===== src/rtl/wb_unit_pkg.sv =====
// wb_unit_pkg: shared types and defaults for the writeback stage.
//   WB_XLEN / WB_REG_AW / WB_LQ_DEPTH : default parameter values
//   wb_src_e                          : which source drives the regfile write
//   wb_cnt_width()                    : width of an occupancy counter 0..depth
package wb_unit_pkg;

  localparam int WB_XLEN     = 32;
  localparam int WB_REG_AW   = 5;
  localparam int WB_LQ_DEPTH = 2;

  typedef enum logic [1:0] {
    WB_SRC_NONE = 2'd0,
    WB_SRC_ALU  = 2'd1,
    WB_SRC_LQ   = 2'd2
  } wb_src_e;

  function automatic int wb_cnt_width(input int depth);
    return $clog2(depth + 1);
  endfunction

endpackage


===== src/rtl/wb_unit_if.sv =====
// wb_unit_if: bundles every non-clock signal of the writeback stage.
//   slave  : wb_unit side (consumes ALU/long-latency/id inputs, drives
//            lu_ready_o, stall_o, regu_rd_* and err_o)
//   master : environment side (the opposite directions)
interface wb_unit_if
  import wb_unit_pkg::*;
#(
  parameter int XLEN   = WB_XLEN,
  parameter int REG_AW = WB_REG_AW
);

  logic              alu_valid_i;
  logic [REG_AW-1:0] alu_rd_addr_i;
  logic [XLEN-1:0]   alu_rd_data_i;

  logic              lu_issue_i;
  logic [REG_AW-1:0] lu_issue_rd_i;
  logic              lu_valid_i;
  logic [REG_AW-1:0] lu_rd_i;
  logic [XLEN-1:0]   lu_data_i;
  logic              lu_ready_o;

  logic [REG_AW-1:0] id_rs1_addr_i;
  logic [REG_AW-1:0] id_rs2_addr_i;
  logic [REG_AW-1:0] id_rd_addr_i;
  logic              id_rd_wr_en_i;
  logic              stall_o;

  logic [REG_AW-1:0] regu_rd_addr_o;
  logic [XLEN-1:0]   regu_rd_data_o;
  logic              regu_rd_wr_en_o;
  logic              err_o;

  modport slave (
    input  alu_valid_i, alu_rd_addr_i, alu_rd_data_i,
    input  lu_issue_i, lu_issue_rd_i, lu_valid_i, lu_rd_i, lu_data_i,
    output lu_ready_o,
    input  id_rs1_addr_i, id_rs2_addr_i, id_rd_addr_i, id_rd_wr_en_i,
    output stall_o,
    output regu_rd_addr_o, regu_rd_data_o, regu_rd_wr_en_o, err_o
  );

  modport master (
    output alu_valid_i, alu_rd_addr_i, alu_rd_data_i,
    output lu_issue_i, lu_issue_rd_i, lu_valid_i, lu_rd_i, lu_data_i,
    input  lu_ready_o,
    output id_rs1_addr_i, id_rs2_addr_i, id_rd_addr_i, id_rd_wr_en_i,
    input  stall_o,
    input  regu_rd_addr_o, regu_rd_data_o, regu_rd_wr_en_o, err_o
  );

endinterface


===== src/rtl/wb_result_fifo.sv =====
// wb_result_fifo: small synchronous FIFO buffering long-latency results.
//   clk, rst_n : clock, asynchronous active-low reset (empties the FIFO)
//   push_i     : write data_i (ignored when full)
//   pop_i      : drop the head entry (ignored when empty)
//   data_i     : entry to write
//   data_o     : current head entry (valid when !empty_o)
//   full_o     : count == DEPTH
//   empty_o    : count == 0
//   count_o    : number of stored entries
// DEPTH must be a power of two so the pointers wrap by plain overflow.
module wb_result_fifo
  import wb_unit_pkg::*;
#(
  parameter int DEPTH = WB_LQ_DEPTH,
  parameter int WIDTH = WB_REG_AW + WB_XLEN,
  localparam int CNT_W = wb_cnt_width(DEPTH)
) (
  input  logic             clk,
  input  logic             rst_n,
  input  logic             push_i,
  input  logic             pop_i,
  input  logic [WIDTH-1:0] data_i,
  output logic [WIDTH-1:0] data_o,
  output logic             full_o,
  output logic             empty_o,
  output logic [CNT_W-1:0] count_o
);

  localparam int PTR_W = $clog2(DEPTH);

  logic [WIDTH-1:0] mem_q [DEPTH];
  logic [PTR_W-1:0] wr_ptr_q, wr_ptr_d;
  logic [PTR_W-1:0] rd_ptr_q, rd_ptr_d;
  logic [CNT_W-1:0] count_q, count_d;
  logic             push_ok, pop_ok;

  assign full_o  = (count_q == CNT_W'(DEPTH));
  assign empty_o = (count_q == '0);
  assign count_o = count_q;
  assign data_o  = mem_q[rd_ptr_q];

  assign push_ok = push_i && !full_o;
  assign pop_ok  = pop_i && !empty_o;

  // Pointer and occupancy update; a simultaneous push and pop keeps the count.
  always_comb begin
    wr_ptr_d = wr_ptr_q;
    rd_ptr_d = rd_ptr_q;
    count_d  = count_q;
    if (push_ok) wr_ptr_d = wr_ptr_q + PTR_W'(1);
    if (pop_ok)  rd_ptr_d = rd_ptr_q + PTR_W'(1);
    case ({push_ok, pop_ok})
      2'b10:   count_d = count_q + CNT_W'(1);
      2'b01:   count_d = count_q - CNT_W'(1);
      default: count_d = count_q;
    endcase
  end

  always_ff @(posedge clk or negedge rst_n) begin
    if (!rst_n) begin
      wr_ptr_q <= '0;
      rd_ptr_q <= '0;
      count_q  <= '0;
    end else begin
      wr_ptr_q <= wr_ptr_d;
      rd_ptr_q <= rd_ptr_d;
      count_q  <= count_d;
    end
  end

  // Storage needs no reset: an empty FIFO never exposes its contents.
  always_ff @(posedge clk) begin
    if (push_ok) mem_q[wr_ptr_q] <= data_i;
  end

endmodule


===== src/rtl/wb_unit.sv =====
// wb_unit: writeback stage, write side of the regu register file.
//   clk, rst_n : clock, asynchronous active-low reset
//   bus        : wb_unit_if.slave
//     alu_*      single-cycle results, never back-pressured
//     lu_issue_* long-latency op leaving id (marks its rd pending)
//     lu_*       long-latency responses, accepted on lu_valid_i && lu_ready_o
//     id_*       id operands/destination checked for hazards -> stall_o
//     regu_rd_*  registered regfile write port
//     err_o      sticky protocol error
// ALU results have priority; buffered responses drain in idle ALU slots.
module wb_unit
  import wb_unit_pkg::*;
#(
  parameter int XLEN     = WB_XLEN,
  parameter int REG_AW   = WB_REG_AW,
  parameter int LQ_DEPTH = WB_LQ_DEPTH
) (
  input logic     clk,
  input logic     rst_n,
  wb_unit_if.slave bus
);

  localparam int NREGS = 2 ** REG_AW;
  localparam int ENT_W = REG_AW + XLEN;
  localparam int CNT_W = wb_cnt_width(LQ_DEPTH);

  logic [NREGS-1:0]  sb_q, sb_d;
  logic              err_q, err_d;
  logic [REG_AW-1:0] rd_addr_q, rd_addr_d;
  logic [XLEN-1:0]   rd_data_q, rd_data_d;
  logic              rd_wr_en_q, rd_wr_en_d;

  logic              lq_push, lq_pop, lq_full, lq_empty;
  logic [ENT_W-1:0]  lq_wdata, lq_rdata;
  logic [CNT_W-1:0]  lq_count;
  logic [REG_AW-1:0] head_rd;
  logic [XLEN-1:0]   head_data;

  logic    lu_ready, lu_accept, alu_wr, issue_set;
  logic    resp_orphan, issue_dup;
  logic    rs1_hit, rs2_hit, waw_hit;
  wb_src_e src;

  wb_result_fifo #(
    .DEPTH(LQ_DEPTH),
    .WIDTH(ENT_W)
  ) u_lq (
    .clk    (clk),
    .rst_n  (rst_n),
    .push_i (lq_push),
    .pop_i  (lq_pop),
    .data_i (lq_wdata),
    .data_o (lq_rdata),
    .full_o (lq_full),
    .empty_o(lq_empty),
    .count_o(lq_count)
  );

  assign head_rd   = lq_rdata[ENT_W-1:XLEN];
  assign head_data = lq_rdata[XLEN-1:0];

  // Ready from the registered count only: a pop at full does not reopen
  // the FIFO in the same cycle.
  assign lu_ready  = (lq_count < CNT_W'(LQ_DEPTH));
  assign lu_accept = bus.lu_valid_i && lu_ready;
  // x0 responses are consumed but never buffered.
  assign lq_push   = lu_accept && (bus.lu_rd_i != '0) && !lq_full;
  assign lq_wdata  = {bus.lu_rd_i, bus.lu_data_i};

  assign alu_wr    = bus.alu_valid_i && (bus.alu_rd_addr_i != '0);
  assign issue_set = bus.lu_issue_i && (bus.lu_issue_rd_i != '0);

  // ALU wins the write port; an x0 ALU write leaves the slot free for the FIFO.
  always_comb begin
    src = WB_SRC_NONE;
    if (alu_wr)         src = WB_SRC_ALU;
    else if (!lq_empty) src = WB_SRC_LQ;
  end

  assign lq_pop = (src == WB_SRC_LQ);

  // Address/data hold their previous values on idle cycles.
  always_comb begin
    rd_addr_d  = rd_addr_q;
    rd_data_d  = rd_data_q;
    rd_wr_en_d = 1'b0;
    case (src)
      WB_SRC_ALU: begin
        rd_addr_d  = bus.alu_rd_addr_i;
        rd_data_d  = bus.alu_rd_data_i;
        rd_wr_en_d = 1'b1;
      end
      WB_SRC_LQ: begin
        rd_addr_d  = head_rd;
        rd_data_d  = head_data;
        rd_wr_en_d = 1'b1;
      end
      default: rd_wr_en_d = 1'b0;
    endcase
  end

  // Set is applied after clear so a re-issue to the popped index stays pending.
  always_comb begin
    sb_d = sb_q;
    if (lq_pop)    sb_d[head_rd] = 1'b0;
    if (issue_set) sb_d[bus.lu_issue_rd_i] = 1'b1;
  end

  assign resp_orphan = lu_accept && (bus.lu_rd_i != '0) && !sb_q[bus.lu_rd_i];
  assign issue_dup   = issue_set && sb_q[bus.lu_issue_rd_i];
  assign err_d       = err_q || resp_orphan || issue_dup;

  // Hazards use the registered scoreboard, so stall lasts through the clear edge.
  assign rs1_hit = (bus.id_rs1_addr_i != '0) && sb_q[bus.id_rs1_addr_i];
  assign rs2_hit = (bus.id_rs2_addr_i != '0) && sb_q[bus.id_rs2_addr_i];
  assign waw_hit = bus.id_rd_wr_en_i && (bus.id_rd_addr_i != '0) && sb_q[bus.id_rd_addr_i];

  always_ff @(posedge clk or negedge rst_n) begin
    if (!rst_n) begin
      sb_q       <= '0;
      err_q      <= 1'b0;
      rd_addr_q  <= '0;
      rd_data_q  <= '0;
      rd_wr_en_q <= 1'b0;
    end else begin
      sb_q       <= sb_d;
      err_q      <= err_d;
      rd_addr_q  <= rd_addr_d;
      rd_data_q  <= rd_data_d;
      rd_wr_en_q <= rd_wr_en_d;
    end
  end

  assign bus.lu_ready_o      = lu_ready;
  assign bus.stall_o         = rs1_hit || rs2_hit || waw_hit;
  assign bus.regu_rd_addr_o  = rd_addr_q;
  assign bus.regu_rd_data_o  = rd_data_q;
  assign bus.regu_rd_wr_en_o = rd_wr_en_q;
  assign bus.err_o           = err_q;

endmodule


===== src/flat_wrapper.sv =====
// flat-port wrapper written by rule: the top's interface ports become plain ports
module wb_unit_flat import wb_unit_pkg::*;
#(
  parameter int XLEN     = WB_XLEN,
  parameter int REG_AW   = WB_REG_AW,
  parameter int LQ_DEPTH = WB_LQ_DEPTH
)
  (clk, rst_n, bus_alu_valid_i, bus_alu_rd_addr_i, bus_alu_rd_data_i, bus_lu_issue_i, bus_lu_issue_rd_i, bus_lu_valid_i, bus_lu_rd_i, bus_lu_data_i, bus_lu_ready_o, bus_id_rs1_addr_i, bus_id_rs2_addr_i, bus_id_rd_addr_i, bus_id_rd_wr_en_i, bus_stall_o, bus_regu_rd_addr_o, bus_regu_rd_data_o, bus_regu_rd_wr_en_o, bus_err_o);
  wb_unit_if #(.XLEN(XLEN), .REG_AW(REG_AW)) bus_i ();
  input logic clk;
  input logic rst_n;
  input wire logic [$bits(bus_i.alu_valid_i)-1:0] bus_alu_valid_i;
  input wire logic [$bits(bus_i.alu_rd_addr_i)-1:0] bus_alu_rd_addr_i;
  input wire logic [$bits(bus_i.alu_rd_data_i)-1:0] bus_alu_rd_data_i;
  input wire logic [$bits(bus_i.lu_issue_i)-1:0] bus_lu_issue_i;
  input wire logic [$bits(bus_i.lu_issue_rd_i)-1:0] bus_lu_issue_rd_i;
  input wire logic [$bits(bus_i.lu_valid_i)-1:0] bus_lu_valid_i;
  input wire logic [$bits(bus_i.lu_rd_i)-1:0] bus_lu_rd_i;
  input wire logic [$bits(bus_i.lu_data_i)-1:0] bus_lu_data_i;
  output wire logic [$bits(bus_i.lu_ready_o)-1:0] bus_lu_ready_o;
  input wire logic [$bits(bus_i.id_rs1_addr_i)-1:0] bus_id_rs1_addr_i;
  input wire logic [$bits(bus_i.id_rs2_addr_i)-1:0] bus_id_rs2_addr_i;
  input wire logic [$bits(bus_i.id_rd_addr_i)-1:0] bus_id_rd_addr_i;
  input wire logic [$bits(bus_i.id_rd_wr_en_i)-1:0] bus_id_rd_wr_en_i;
  output wire logic [$bits(bus_i.stall_o)-1:0] bus_stall_o;
  output wire logic [$bits(bus_i.regu_rd_addr_o)-1:0] bus_regu_rd_addr_o;
  output wire logic [$bits(bus_i.regu_rd_data_o)-1:0] bus_regu_rd_data_o;
  output wire logic [$bits(bus_i.regu_rd_wr_en_o)-1:0] bus_regu_rd_wr_en_o;
  output wire logic [$bits(bus_i.err_o)-1:0] bus_err_o;
  assign bus_i.alu_valid_i = bus_alu_valid_i;
  assign bus_i.alu_rd_addr_i = bus_alu_rd_addr_i;
  assign bus_i.alu_rd_data_i = bus_alu_rd_data_i;
  assign bus_i.lu_issue_i = bus_lu_issue_i;
  assign bus_i.lu_issue_rd_i = bus_lu_issue_rd_i;
  assign bus_i.lu_valid_i = bus_lu_valid_i;
  assign bus_i.lu_rd_i = bus_lu_rd_i;
  assign bus_i.lu_data_i = bus_lu_data_i;
  assign bus_lu_ready_o = bus_i.lu_ready_o;
  assign bus_i.id_rs1_addr_i = bus_id_rs1_addr_i;
  assign bus_i.id_rs2_addr_i = bus_id_rs2_addr_i;
  assign bus_i.id_rd_addr_i = bus_id_rd_addr_i;
  assign bus_i.id_rd_wr_en_i = bus_id_rd_wr_en_i;
  assign bus_stall_o = bus_i.stall_o;
  assign bus_regu_rd_addr_o = bus_i.regu_rd_addr_o;
  assign bus_regu_rd_data_o = bus_i.regu_rd_data_o;
  assign bus_regu_rd_wr_en_o = bus_i.regu_rd_wr_en_o;
  assign bus_err_o = bus_i.err_o;
  wb_unit #(.XLEN(XLEN), .REG_AW(REG_AW), .LQ_DEPTH(LQ_DEPTH)) u_core (.clk(clk), .rst_n(rst_n), .bus(bus_i));
endmodule

===== config.mk =====
export PLATFORM = ihp-sg13g2
export DESIGN_NAME = wb_unit_flat
export DESIGN_NICKNAME = d
export VERILOG_FILES = /design/src/rtl/wb_unit_pkg.sv /design/src/rtl/wb_unit_if.sv /design/src/rtl/wb_result_fifo.sv /design/src/rtl/wb_unit.sv /design/src/flat_wrapper.sv
export SDC_FILE = /design/constraint.sdc
export NUM_CORES = 1
export LEC_CHECK = 0
export BUFFER_PORTS_ARGS = -buffer_cell sg13g2_buf_2
export CELL_PAD_IN_SITES_DETAIL_PLACEMENT = 1
export CELL_PAD_IN_SITES_GLOBAL_PLACEMENT = 1
export CORE_ASPECT_RATIO = 0.6
export CORE_MARGIN = 24
export CORE_UTILIZATION = 47
export CTS_CLUSTER_DIAMETER = 40
export DETAILED_ROUTE_END_ITERATION = 16
export PLACE_DENSITY_LB_ADDON = 0.1
export SYNTH_ARGS = -nofsm -noshare
export SYNTH_HDL_FRONTEND = slang
export SYNTH_HIERARCHICAL = 1
export SYNTH_SLANG_ARGS = --single-unit

===== constraint.sdc =====
create_clock -name clk -period 1.5 [get_ports clk]
set_input_delay 0.075 -clock clk [delete_from_list [all_inputs] [get_ports clk]]
set_output_delay 0.075 -clock clk [all_outputs]
set_load 0.05 [all_outputs]

=== Word level (Yosys, flattened, before mapping) ===
Memory sizes are Yosys's and may differ from the RTL's.
Cells that the tools add are included.

* $add $sub $neg: 4
* $lt $le $gt $ge: 9
* Eq/ne operators: 5
* Multiplexer cells: 24
* Bitwise gates (word level): 3
* Reductions and logical operators: 32

{| class="wikitable"
|+ Operator list
! cell !! count
|-
| $mux 32 || 2
|-
| $pmux 32 s2 || 1
|-
| $lt 5x6->1 const B || 6
|-
| $and 32x32->32 || 1
|-
| $not 32->32 || 1
|-
| $or 32x32->32 || 1
|-
| $reduce_bool 5->1 || 6
|-
| $bmux 1 s5 || 5
|-
| $logic_and 1x1->1 || 15
|-
| $demux 1 s5 || 2
|-
| $ge 5x1->1 const B || 2
|-
| $mux 1 || 10
|-
| $pmux 5 s2 || 1
|-
| $eq 2x2->1 const B || 3
|-
| $eq 2x1->1 const B || 2
|-
| $logic_or 1x1->1 || 4
|-
| $mux 2 || 2
|-
| $pmux 2 s2 || 1
|-
| $reduce_bool 2->1 || 2
|-
| $logic_not 1->1 || 3
|-
| $add 1x1->1 const B || 2
|-
| $add 2x1->2 const B || 1
|-
| $logic_not 2->1 || 1
|-
| $lt 2x2->1 const B || 1
|-
| 2 further kinds || 2
|}

* Register bits after elaboration: 75
* Memory bits (writable): 74
* Input port bits: 100
* Word-level logic and storage cells: 86
* Memories kept: 1

{| class="wikitable"
|+ Memory list
! name !! words !! width !! read ports !! clocked after Yosys merged registers in !! wr ports !! line !! text
|-
| u_core.u_lq.mem_q || 2 || 37 || 1 || 0 || 1 || wb_result_fifo.sv:31 || <nowiki>logic [WIDTH-1:0] mem_q [DEPTH];</nowiki>
|}

=== Depth between registers and ports, before layout ===
Gate-level depths: netlist of the first run.
An unclocked memory read counts as a cell.

* Depth in word-level cells: 10
* Mapped depth: 9

=== Hierarchy ===
Netlist of the first run, hierarchy kept.

{| class="wikitable"
|+ By module, submodules not included
! module !! times used !! cells each !! area each (µm²) !! seq. area each (µm²)
|-
| wb_unit || 1 || 480 || 8396.9 || 3478.2
|-
| wb_result_fifo || 1 || 222 || 6250.6 || 3821.1
|}

=== Least setup slack after synthesis of the first run ===
OpenSTA, ideal clock, no wires.

* Path type: input -> output
* Start: input bus_id_rd_addr_i[0]
* End: output bus_stall_o
* Data arrival time: 1.287 ns
* Data required time: 1.425 ns
* Slack: 0.138 ns
* Stages: 6
* Path buffers: 1
* Cells stage by stage: buf_2 -> mux4_1 -> mux4_1 -> o21ai_1 -> a21o_1 -> nand4_1

* Word-level cells in the longest chain between the ends: 4
* Elaborated cells on any way between the ends: 6

{| class="wikitable"
|+ Ends and longest elaborated chain
! item !! line !! text
|-
| start, declared || flat_wrapper.sv:23 || <nowiki>input wire logic [$bits(bus_i.id_rd_addr_i)-1:0] bus_id_rd_addr_i;</nowiki>
|-
| $bmux 1 s5 / $reduce_bool 5->1 (equally long branches) || wb_unit.sv:116 || <nowiki>assign waw_hit = bus.id_rd_wr_en_i && (bus.id_rd_addr_i != '0) && sb_q[bus.id_rd_addr_i];</nowiki>
|-
| $mux 1 (not written as such) / $logic_and 1x1->1 (equally long branches) || wb_unit.sv:116 ||
|-
| $logic_and 1x1->1 * || wb_unit.sv:116 ||
|-
| $logic_or 1x1->1 * || wb_unit.sv:135 || <nowiki>assign bus.stall_o = rs1_hit || rs2_hit || waw_hit;</nowiki>
|-
| end, declared || flat_wrapper.sv:25 || <nowiki>output wire logic [$bits(bus_i.stall_o)-1:0] bus_stall_o;</nowiki>
|}

Every way passes the cells marked *; elsewhere a longest branch is shown, timed or not. The select of a mux whose other input is x is not followed.

=== Final worst setup path of the first run ===
* Start: register u_core.sb_q[8]
* End: output bus_stall_o

* Word-level cells in the longest chain between the ends: 5
* Elaborated cells on any way between the ends: 11

{| class="wikitable"
|+ Ends and longest elaborated chain
! item !! line !! text
|-
| start, declared || wb_unit.sv:27 || <nowiki>logic [NREGS-1:0] sb_q, sb_d;</nowiki>
|-
| start signal, assigned || wb_unit.sv:120 || <nowiki>sb_q <= '0;</nowiki>
|-
| start signal, assigned || wb_unit.sv:126 || <nowiki>sb_q <= sb_d;</nowiki>
|-
| $bmux 1 s5, on equally long branches || wb_unit.sv:114, wb_unit.sv:115 ||
|-
| $mux 1, on equally long branches || wb_unit.sv:114, wb_unit.sv:115 ||
|-
| $logic_and 1x1->1, on equally long branches || wb_unit.sv:114, wb_unit.sv:115 ||
|-
| $logic_or 1x1->1 || wb_unit.sv:135 ||
|-
| $logic_or 1x1->1 * || wb_unit.sv:135 ||
|}

Marks and branches as above.

==> impl_metrics.toml, run 1 <==
[sta]
fin_skew_ns = 0.00962
whs_ns = 0.0712
setup_viol_count_final = 1
tightest_slew_ns = 0.313
hold_violations = 0
fmax_mhz = 626
rsz0062_at_grt = "true"
drv_fanout = 1
slew_violations = 0
max_slew_margin = 0.875
finalCritPeriodShare = 1.07
setup_slack_ns = -0.0985
fin_crit_ns = 1.60

[synthesis]
syn_avg_cell_area_um2 = 20.9
netlist.area_leader.share = 0.498
synth-seq-area-share = 0.498
yosys.area.top_type = "dfrbpq_1"
yosysWarningCount = 5
ys_ff_latch = 149
ys_types = 28
syn-cell-area_mm2 = 0.0146
netlist_instances = 702
synth_area_leaders = "dfrbpq_1, mux2_1, mux4_1"

[floorplanning]
fp.dieW_um = 276
fp-row-count = 35
ios = 141
taps = 0
fp.dieH_um = 185
fp.dieArea_mm2 = 0.0510
initial_core_util = 0.487
core-area_mm2 = 0.0301

[final_layout]
area_growth_pct = 33.8
fin_nets = 1183
final_core_util = 0.651
diodes = 0
final_common_cell = "buf_2"
stdcell_count = 1092
drive_gt1_frac = 0.219
final_cell_mix = "buf_2, dfrbpq_1, mux2_1"
finalInstanceArea_mm2 = 0.0196

[critical_path]
worstSetupStartpointType = "flop"
cp_slowest_cell = "dfrbpq_1"
criticalPathCategory = "flop to primary output"
crit_chain = "mux4_1 -> a221oi_1 -> o21ai_1 -> nand4_1 -> nand4_1 -> buf_4"
crit_path_max_incr_delay_ns = 0.27
cp-end-kind = "primary output"
cp.required_ns = 1.42
crit_arrival_ns = 1.52
worst_path_most_repeated_cell = "nand4_1"
critPathMaxFanout = 6

[worst_hold_path]
hold_class = "input port to flop"

[pwr]
p_sw_frac = 0.293
ir_drop_v = 0.00990
comb_power_share = 0.313
internal_power_uw = 14200
p_seq_frac = 0.457
p_clk_frac = 0.231
power.switching_uw = 5890
cellLeakagePower_uw = 0.718
p_per_area_mw_per_mm2 = 1030

[cts]
cts_buffer_depth = 3
cts_tree = "built"
path_clk_slew_ns = 0.03
clk_latency_ns = 0.37
cts_made_buffers = 49
cts_root_buffer = "buf_8"
htreeDepth = 5
cts_sinks = 149

[run]
max-cap-violations = 0

[routing]
post_drt_wl_per_cell_um = 36.6
wl_metal2_mm = 20.5
first_iter_violations = 268
first_pass_iters = 4
highest_layer = "Metal5"
metal3_length_mm = 18.8
wl_metal4_um = 655
route.detailed.drc = 0
viasPerCell = 6.27
ant_nets = 0
drt_wl_total_mm = 40.0
vias = 6850

[placement]
dpl_cell_area_mm2 = 0.0166
dpl.hpwl_mm = 28.9
dpl.cell_count = 945
gp_congestion = 0.538
io_buffers = 140
place_ws_ns = 0.0725

[grt]
grt_overflow_total = 0
grt_pass1_wl_mm = 59.1
grt_antenna_before_repair = 0
grt_pass1_vias = 7654
grt.total_usage = 0.102
grt_max_degree = 17

[outcome]
status = "finished with violations"
failed_checks = "fanout limit, setup timing"
## registers in the layout, summed over array words and instances, names as in the netlist
name	flops
u_core/u_lq/wr_ptr_q	1
u_core/u_lq/count_o	2
u_core/bus.regu_rd_data_o	32
u_core/u_lq/rd_ptr_q	1
u_core/bus.regu_rd_wr_en_o	1
u_core/u_lq/mem_q	74
u_core/bus.regu_rd_addr_o	5
u_core/bus.err_o	1
u_core/sb_q	32
## layer usage
layer,vias to the layer above,GRT usage
Metal2,3327,0.239
Metal4,2,0.000686
Metal3,114,0.175
Metal5,-,0
Metal1,3407,-
## worst max-delay path: cells and delay by family, from the launching register on
kind | cells | cell delay, ns
buffers and inverters | 1 | 0.14
AND/OR/NAND/NOR | 2 | 0.17
multiplexers | 1 | 0.23
flip-flops | 1 | 0.27
AO/OA/AOI/OAI | 2 | 0.35
## synthesized netlist by cell type, drive strengths merged
master,number
dfrbpq,149
mux2,124
a21oi,74
o21ai,72
buf,56
nor2,45
and2,43
mux4,41
nor2b,15
inv,14
nand2,13
nand4,12
nand3,10
nand2b,9
a221oi,6
nor3,4
or2,4
a22oi,3
or4,3
a21o,2
nor4,1
tiehi,1
xnor2,1
## final cells by class
cell class	count	area, um2
fillers	1749	10500
tie cells	74	537
clock buffers	49	1500
flip-flops and latches	149	7330
repair buffers	313	3390
clock inverters	11	59.9
multi-input cells	482	6690
inverters	14	76.2
## cells by family after synthesis
family	Yosys count	synth area share
flops	149	0.498
buf+inv	70	0.0443
mux	165	0.260
other cells	1	0.000495
simple gates	159	0.0953
compound gates	157	0.100
xor+xnor	1	0.000991
## power by group through the flow
stage               clock network, uW  registers [uW]  logic (uW)
finish                           4630            9170        6290
global route                     4840            9330        6750
CTS                              4640            9090        6130
detailed placement                  0            9120        5800
global placement                    0            9000        5670
floorplan                           0            9190        3810
## per-stage QoR
stage,total power [uW],TNS [ns]
after global routing,20900,-1.65
after detailed placement,14900,0
after CTS,19900,-0.0684
after global placement,14700,0
after floorplan,13000,0
final,20100,-0.0985
## path summary, 6_finish.rpt
path	cells after the start	start	end	slack [ns]
max	6	u_core/sb_q[8]	bus_stall_o	-0.1
min	4	bus_lu_issue_rd_i[3]	u_core/sb_q[5]	0.07
max reg2reg	8	u_core/u_lq/count_o[1]	u_core/u_lq/mem_q[0][30]	0.02
min reg2reg	1	u_core/u_lq/mem_q[0][5]	u_core/u_lq/mem_q[0][5]	0.32
max in group asynchronous	4	rst_n	u_core/bus.regu_rd_data_o[18]	0.77
min in group asynchronous	2	rst_n	u_core/sb_q[26]	0.31
## repair_timing
action | in CTS | in global routing
resized for setup | 15 | 14
endpoints found under the hold margin | 111 | 0
hold buffers | 77 | 0
pin swaps | 4 | 8
gates cloned | 0 | 0
setup buffers | 6 | 4
setup endpoints to repair | 1 | 43
Power figures use the tool's default switching activity.
==> run 2, diff against run 1 <==
- RECOVER_POWER: default -> 25
==> run 2 against run 1 <==
The run still ends with fanout limit, setup timing unresolved. Utilization fell by 0.072 points. Via count rose by 0.16%. Critical endpoint unchanged. Clock-buffer cell count did not move. Clock power barely moved. Wire length did not move. Worst hold slack got worse by 0.0057 ns. Clock skew barely moved. Register-to-register slack barely moved. Fmax rose by 1.2%. Total power barely moved.
==> impl_metrics.toml, run 2 (synthesized netlist as in run 1, its figures left out) <==
[worst_hold_path]
hold_class = "input port to flop"

[cts]
path_clk_slew_ns = 0.03
htreeDepth = 5
cts_buffer_depth = 3
cts_tree = "built"
cts_made_buffers = 49
cts_root_buffer = "buf_8"
cts_sinks = 149
clk_latency_ns = 0.37

[sta]
slew_violations = 0
setup_slack_ns = -0.0790
hold_violations = 0
rsz0062_at_grt = "true"
setup_viol_count_final = 1
drv_fanout = 1
tns_ns = -0.0790
finalCritPeriodShare = 1.05
max_slew_margin = 0.883
fin_skew_ns = 0.00971
fin_crit_ns = 1.58
whs_ns = 0.0655
tightest_slew_ns = 0.294
fmax_mhz = 633

[pwr]
internal_power_uw = 14200
p_seq_frac = 0.456
cellLeakagePower_uw = 0.718
power.switching_uw = 5880
p_sw_frac = 0.293
ir_drop_v = 0.00990
p_clk_frac = 0.231
p_per_area_mw_per_mm2 = 1030
power.total_uw = 20100
comb_power_share = 0.313

[floorplanning]
initial_core_util = 0.487
taps = 0
core-area_mm2 = 0.0301
ios = 141
fp-row-count = 35
fp.dieH_um = 185
fp.dieW_um = 276
fp.dieArea_mm2 = 0.0510

[final_layout]
diodes = 0
final_cell_mix = "buf_2, dfrbpq_1, mux2_1"
multi_input_area_mm2 = 0.00669
largest-register = "u_core/u_lq/mem_q"
drive_gt1_frac = 0.215
fill_cells = 1753
fin_nets = 1183
final_common_cell = "buf_2"
area_growth_pct = 33.6
regArea_mm2 = 0.00733
largest_reg_flops = 74

[outcome]
status = "finished with violations"
failed_checks = "fanout limit, setup timing"

[placement]
dpl.hpwl_mm = 28.9
gp_congestion = 0.538
io_buffers = 140
place_ws_ns = 0.0725

[routing]
post_drt_wl_per_cell_um = 36.6
route.detailed.drc = 0
metal3_length_mm = 18.8
vias = 6861
first_pass_iters = 4
viasPerCell = 6.28
wl_metal2_mm = 20.4
drt_wl_total_mm = 40.0
wl_metal4_um = 750
ant_nets = 0
first_iter_violations = 269

[grt]
grt_pass1_wl_mm = 59.1
grt_max_degree = 17
grt_pass1_vias = 7654
grt_overflow_total = 0
grt_antenna_before_repair = 0
grt.total_usage = 0.102

[critical_path]
crit_arrival_ns = 1.50
cp.required_ns = 1.42
worstSetupStartpointType = "flop"
criticalPathCategory = "flop to primary output"
critPathMaxFanout = 6
cp-end-kind = "primary output"

[run]
max-cap-violations = 0
## run 2: repair_timing
action | 4_1_cts | 5_1_grt
cloned | 0 | 0
setup buffers | 6 | 4
hold buffers | 77 | 0
setup endpoints to repair | 1 | 43
pin swaps | 4 | 8
endpoints found under the hold margin | 111 | 0
gates resized for setup | 15 | 14
## run 2: layout make-up
cell class,count,area share
Multi-Input combinational cell,482,0.342
Tie cell,74,0.0274
Clock inverter,11,0.00306
Sequential cell,149,0.375
Inverter,14,0.00389
Timing Repair Buffer,313,0.172
Clock buffer,49,0.0769
## run 2: per-layer routing
metal | vias up | track usage | part of all wire
Metal5 | - | 0 | 0.0013
Metal4 | 2 | 0.000686 | 0.019
Metal3 | 122 | 0.175 | 0.47
Metal2 | 3329 | 0.239 | 0.51
Metal1 | 3408 | - | -
## run 2: power by group through the flow
stage | logic, uW | clock network, uW | registers (uW)
global route | 6750 | 4840 | 9330
global placement | 5670 | 0 | 9000
floorplan | 3810 | 0 | 9190
detailed placement | 5800 | 0 | 9120
CTS | 6130 | 4640 | 9090
finish | 6280 | 4630 | 9170
## run 2: critical path: stages (launching register included)
cell and delay [ns]:
dfrbpq_1 0.26, mux4_1 0.22, a221oi_1 0.23, o21ai_1 0.11, nand4_1 0.07, nand4_1 0.10, buf_4 0.14
## run 2: path summary, 6_finish.rpt
| path | cells past startpoint | endpoint | start | slack [ns] |
|---|---|---|---|---|
| min | 4 | u_core/sb_q[22] | bus_lu_issue_rd_i[3] | 0.07 |
| min reg2reg | 1 | u_core/u_lq/mem_q[0][5] | u_core/u_lq/mem_q[0][5] | 0.32 |
| max in group asynchronous | 5 | u_core/sb_q[21] | rst_n | 0.46 |
| max reg2reg | 8 | u_core/u_lq/mem_q[0][30] | u_core/u_lq/count_o[1] | 0.01 |
| max | 6 | bus_stall_o | u_core/sb_q[8] | -0.08 |
| min in group asynchronous | 2 | u_core/sb_q[26] | rst_n | 0.35 |
## run 2: through the flow
stage | cell area (um2) | std cells | utilization
floorplan | 15200 | 775 | -
global placement | 16600 | 945 | 0.551
detailed placement | 16600 | 945 | 0.551
CTS | 19500 | 1088 | 0.648
global route | 19600 | 1092 | 0.650
finish | 19600 | 1092 | 0.650
==> run 3, diff against run 2 <==
- ABC_AREA: default -> 1
- CORE_UTILIZATION: 47 -> 45
==> run 3 against run 2 <==
The flow finishes with violations (fanout limit). Critical endpoint is now u_core/sb_q[23]. Register-to-register slack improved by 0.07 ns. Sequential cell count unchanged. Critical path depth increased by 6. Utilization decreased by 2.2 points. Clock-buffer cell count unchanged. Die area increased by 9.1%. Cell area increased by 7.9%.
==> impl_metrics.toml, run 3 <==
[floorplanning]
ios = 141
initial_core_util = 0.466
fp-row-count = 37
fp.dieArea_mm2 = 0.0556
core-area_mm2 = 0.0336
fp.dieH_um = 193
taps = 0
fp.dieW_um = 289

[final_layout]
largest_reg_flops = 74
stdcell_count = 1553
final_cell_mix = "nand2_1, buf_2, buf_1"
final_common_cell = "nand2_1"
largest-register = "u_core/u_lq/mem_q"
fill_cells = 2305
diodes = 0
fin_nets = 1644
drive_gt1_frac = 0.188
area_growth_pct = 34.9

[placement]
place_ws_ns = 0.0810
dpl.hpwl_mm = 37.7
io_buffers = 140
gp_congestion = 0.554
dpl.cell_count = 1399

[sta]
whs_ns = 0.0521
slew_violations = 0
fin_skew_ns = 0.0167
setup_viol_count_final = 0
hold_violations = 0
finalCritPeriodShare = 0.957
rsz0062_at_grt = "true"
tightest_slew_ns = 0.317
drv_fanout = 1
max_slew_margin = 0.874
fmax_mhz = 696
setup_slack_ns = 0.0638
fin_crit_ns = 1.44

[synthesis]
synth_area_leaders = "dfrbpq_1, nand2_1, o21ai_1"
ys_ff_latch = 149
synth_top_flop_cell = "dfrbpq_1"
syn-cell-area_mm2 = 0.0157
netlist.area_leader.share = 0.466
synth_common_cells = "nand2_1, dfrbpq_1, o21ai_1, inv_1, nand4_1"
ys_types = 26
netlist_instances = 1123
yosysWarningCount = 5
yosysMostFrequentCell = "nand2_1"
synth-seq-area-share = 0.466
syn_avg_cell_area_um2 = 13.9
yosys.area.top_type = "dfrbpq_1"

[cts]
cts_tree = "built"
cts_buffer_depth = 3
clk_latency_ns = 0.38
cts_root_buffer = "buf_8"
cts_made_buffers = 49
htreeDepth = 5
cts_sinks = 149
path_clk_slew_ns = 0.03

[critical_path]
r2r-end = "u_core/sb_q[1]"
r2r_start = "u_core/u_lq/rd_ptr_q"
cp.required_ns = 1.74
critPathMaxFanout = 8
worstSetupStartpointType = "input port"
reg2reg_depth = 5
cp-end-kind = "flop"
r2r_slack_ns = 0.08
criticalPathCategory = "input port to flop"
crit_arrival_ns = 1.67

[grt]
grt_max_degree = 17
grt_overflow_total = 0
grt_antenna_before_repair = 1
grt_pass1_vias = 10100
grt.total_usage = 0.125
grt_pass1_wl_mm = 78.6

[routing]
ant_nets = 0
drt_wl_total_mm = 53.8
vias = 9717
first_pass_iters = 5
first_iter_violations = 673
post_drt_wl_per_cell_um = 34.6
viasPerCell = 6.26
route.detailed.drc = 0

[outcome]
failed_checks = "fanout limit"
status = "finished with violations"

[run]
max-cap-violations = 0

[pwr]
power.total_uw = 20300
p_per_area_mw_per_mm2 = 959
cellLeakagePower_uw = 0.761
ir_drop_v = 0.0123

[worst_hold_path]
min_to = "u_core/bus.err_o"
hold_start = "bus_lu_valid_i"
holdPathStages = 5
hold_class = "input port to flop"
==> run 3: power by group <==
group	total [uW]	switching (uW)	internal, uW
clock network	4770	1580	3190
registers	8930	1070	7860
logic	6560	4320	2240
==> run 3: cell families after synthesis <==
| logic type | Yosys count | share of synthesized area |
|---|---|---|
| AOI/OAI and AO/OA | 209 | 0.125 |
| DFF | 149 | 0.466 |
| buffers and inverters | 180 | 0.0789 |
| muxes | 37 | 0.0429 |
| xor gates and xnor gates | 2 | 0.00185 |
| other | 1 | 0.000463 |
| and+or+nand+nor | 545 | 0.285 |
==> run 3: critical path, cell delays in order <==
cell and delay [ns]:
dlygate4sd3_1 0.37, buf_2 0.09, nor2_1 0.08, nand3_1 0.10, nand2_2 0.07, inv_4 0.05, nor2_2 0.23, inv_8 0.07
nor2_2 0.17, nand2_2 0.12, o21ai_1 0.14, o21ai_1 0.09
==> run 3: layout make-up <==
| type | count | area [um2] | share of cell area |
|---|---|---|---|
| timing repair buffer | 367 | 3780 | 0.179 |
| clock inverter | 11 | 59.9 | 0.00283 |
| inverter | 110 | 720 | 0.0341 |
| clock buffer | 49 | 1500 | 0.0712 |
| sequential | 149 | 7340 | 0.348 |
| multi-input combinational | 793 | 7180 | 0.340 |
| tie | 74 | 537 | 0.0254 |
==> run 3: worst max path at each step <==
| stage | startpoint | end | depth (start not counted) |
|---|---|---|---|
| after floorplan | u_core/u_lq/count_o[1] | u_core/u_lq/mem_q[1][17] | 9 |
| after global placement | u_core/u_lq/count_o[1] | u_core/u_lq/mem_q[0][25] | 9 |
| after detailed placement | u_core/u_lq/count_o[1] | u_core/u_lq/mem_q[1][22] | 9 |
| after CTS | u_core/sb_q[17] | bus_stall_o | 12 |
| after global routing | u_core/sb_q[21] | bus_stall_o | 11 |
| final | bus_alu_rd_addr_i[4] | u_core/sb_q[23] | 12 |
==> run 3: what timing repair did <==
action                                  4_1_cts  5_1_grt
hold endpoints to repair                    119        0
pin swaps                                     0       12
gates resized for setup                      25       76
endpoints found under the setup margin        1       43
hold buffers                                 80        0
setup buffers                                 0       14
==> run 3: metal layers <==
| layer | GRT usage | wire length (um) | vias to the layer above |
|---|---|---|---|
| Metal5 | 0.0000610 | 140 | - |
| Metal4 | 0.00521 | 1980 | 13 |
| Metal3 | 0.215 | 25700 | 354 |
| Metal2 | 0.287 | 25900 | 4679 |
| Metal1 | - | - | 4671 |
==> run 3: metrics by stage <==
stage | setup TNS [ns] | instance area, um2 | utilization
3_3_place_gp | 0 | 17900 | 0.532
3_5_place_dp | 0 | 17900 | 0.532
4_1_cts | 0 | 20800 | 0.619
5_1_grt | -0.0159 | 21100 | 0.628
2_1_floorplan | 0 | 16200 | -
6_report | 0 | 21100 | 0.628
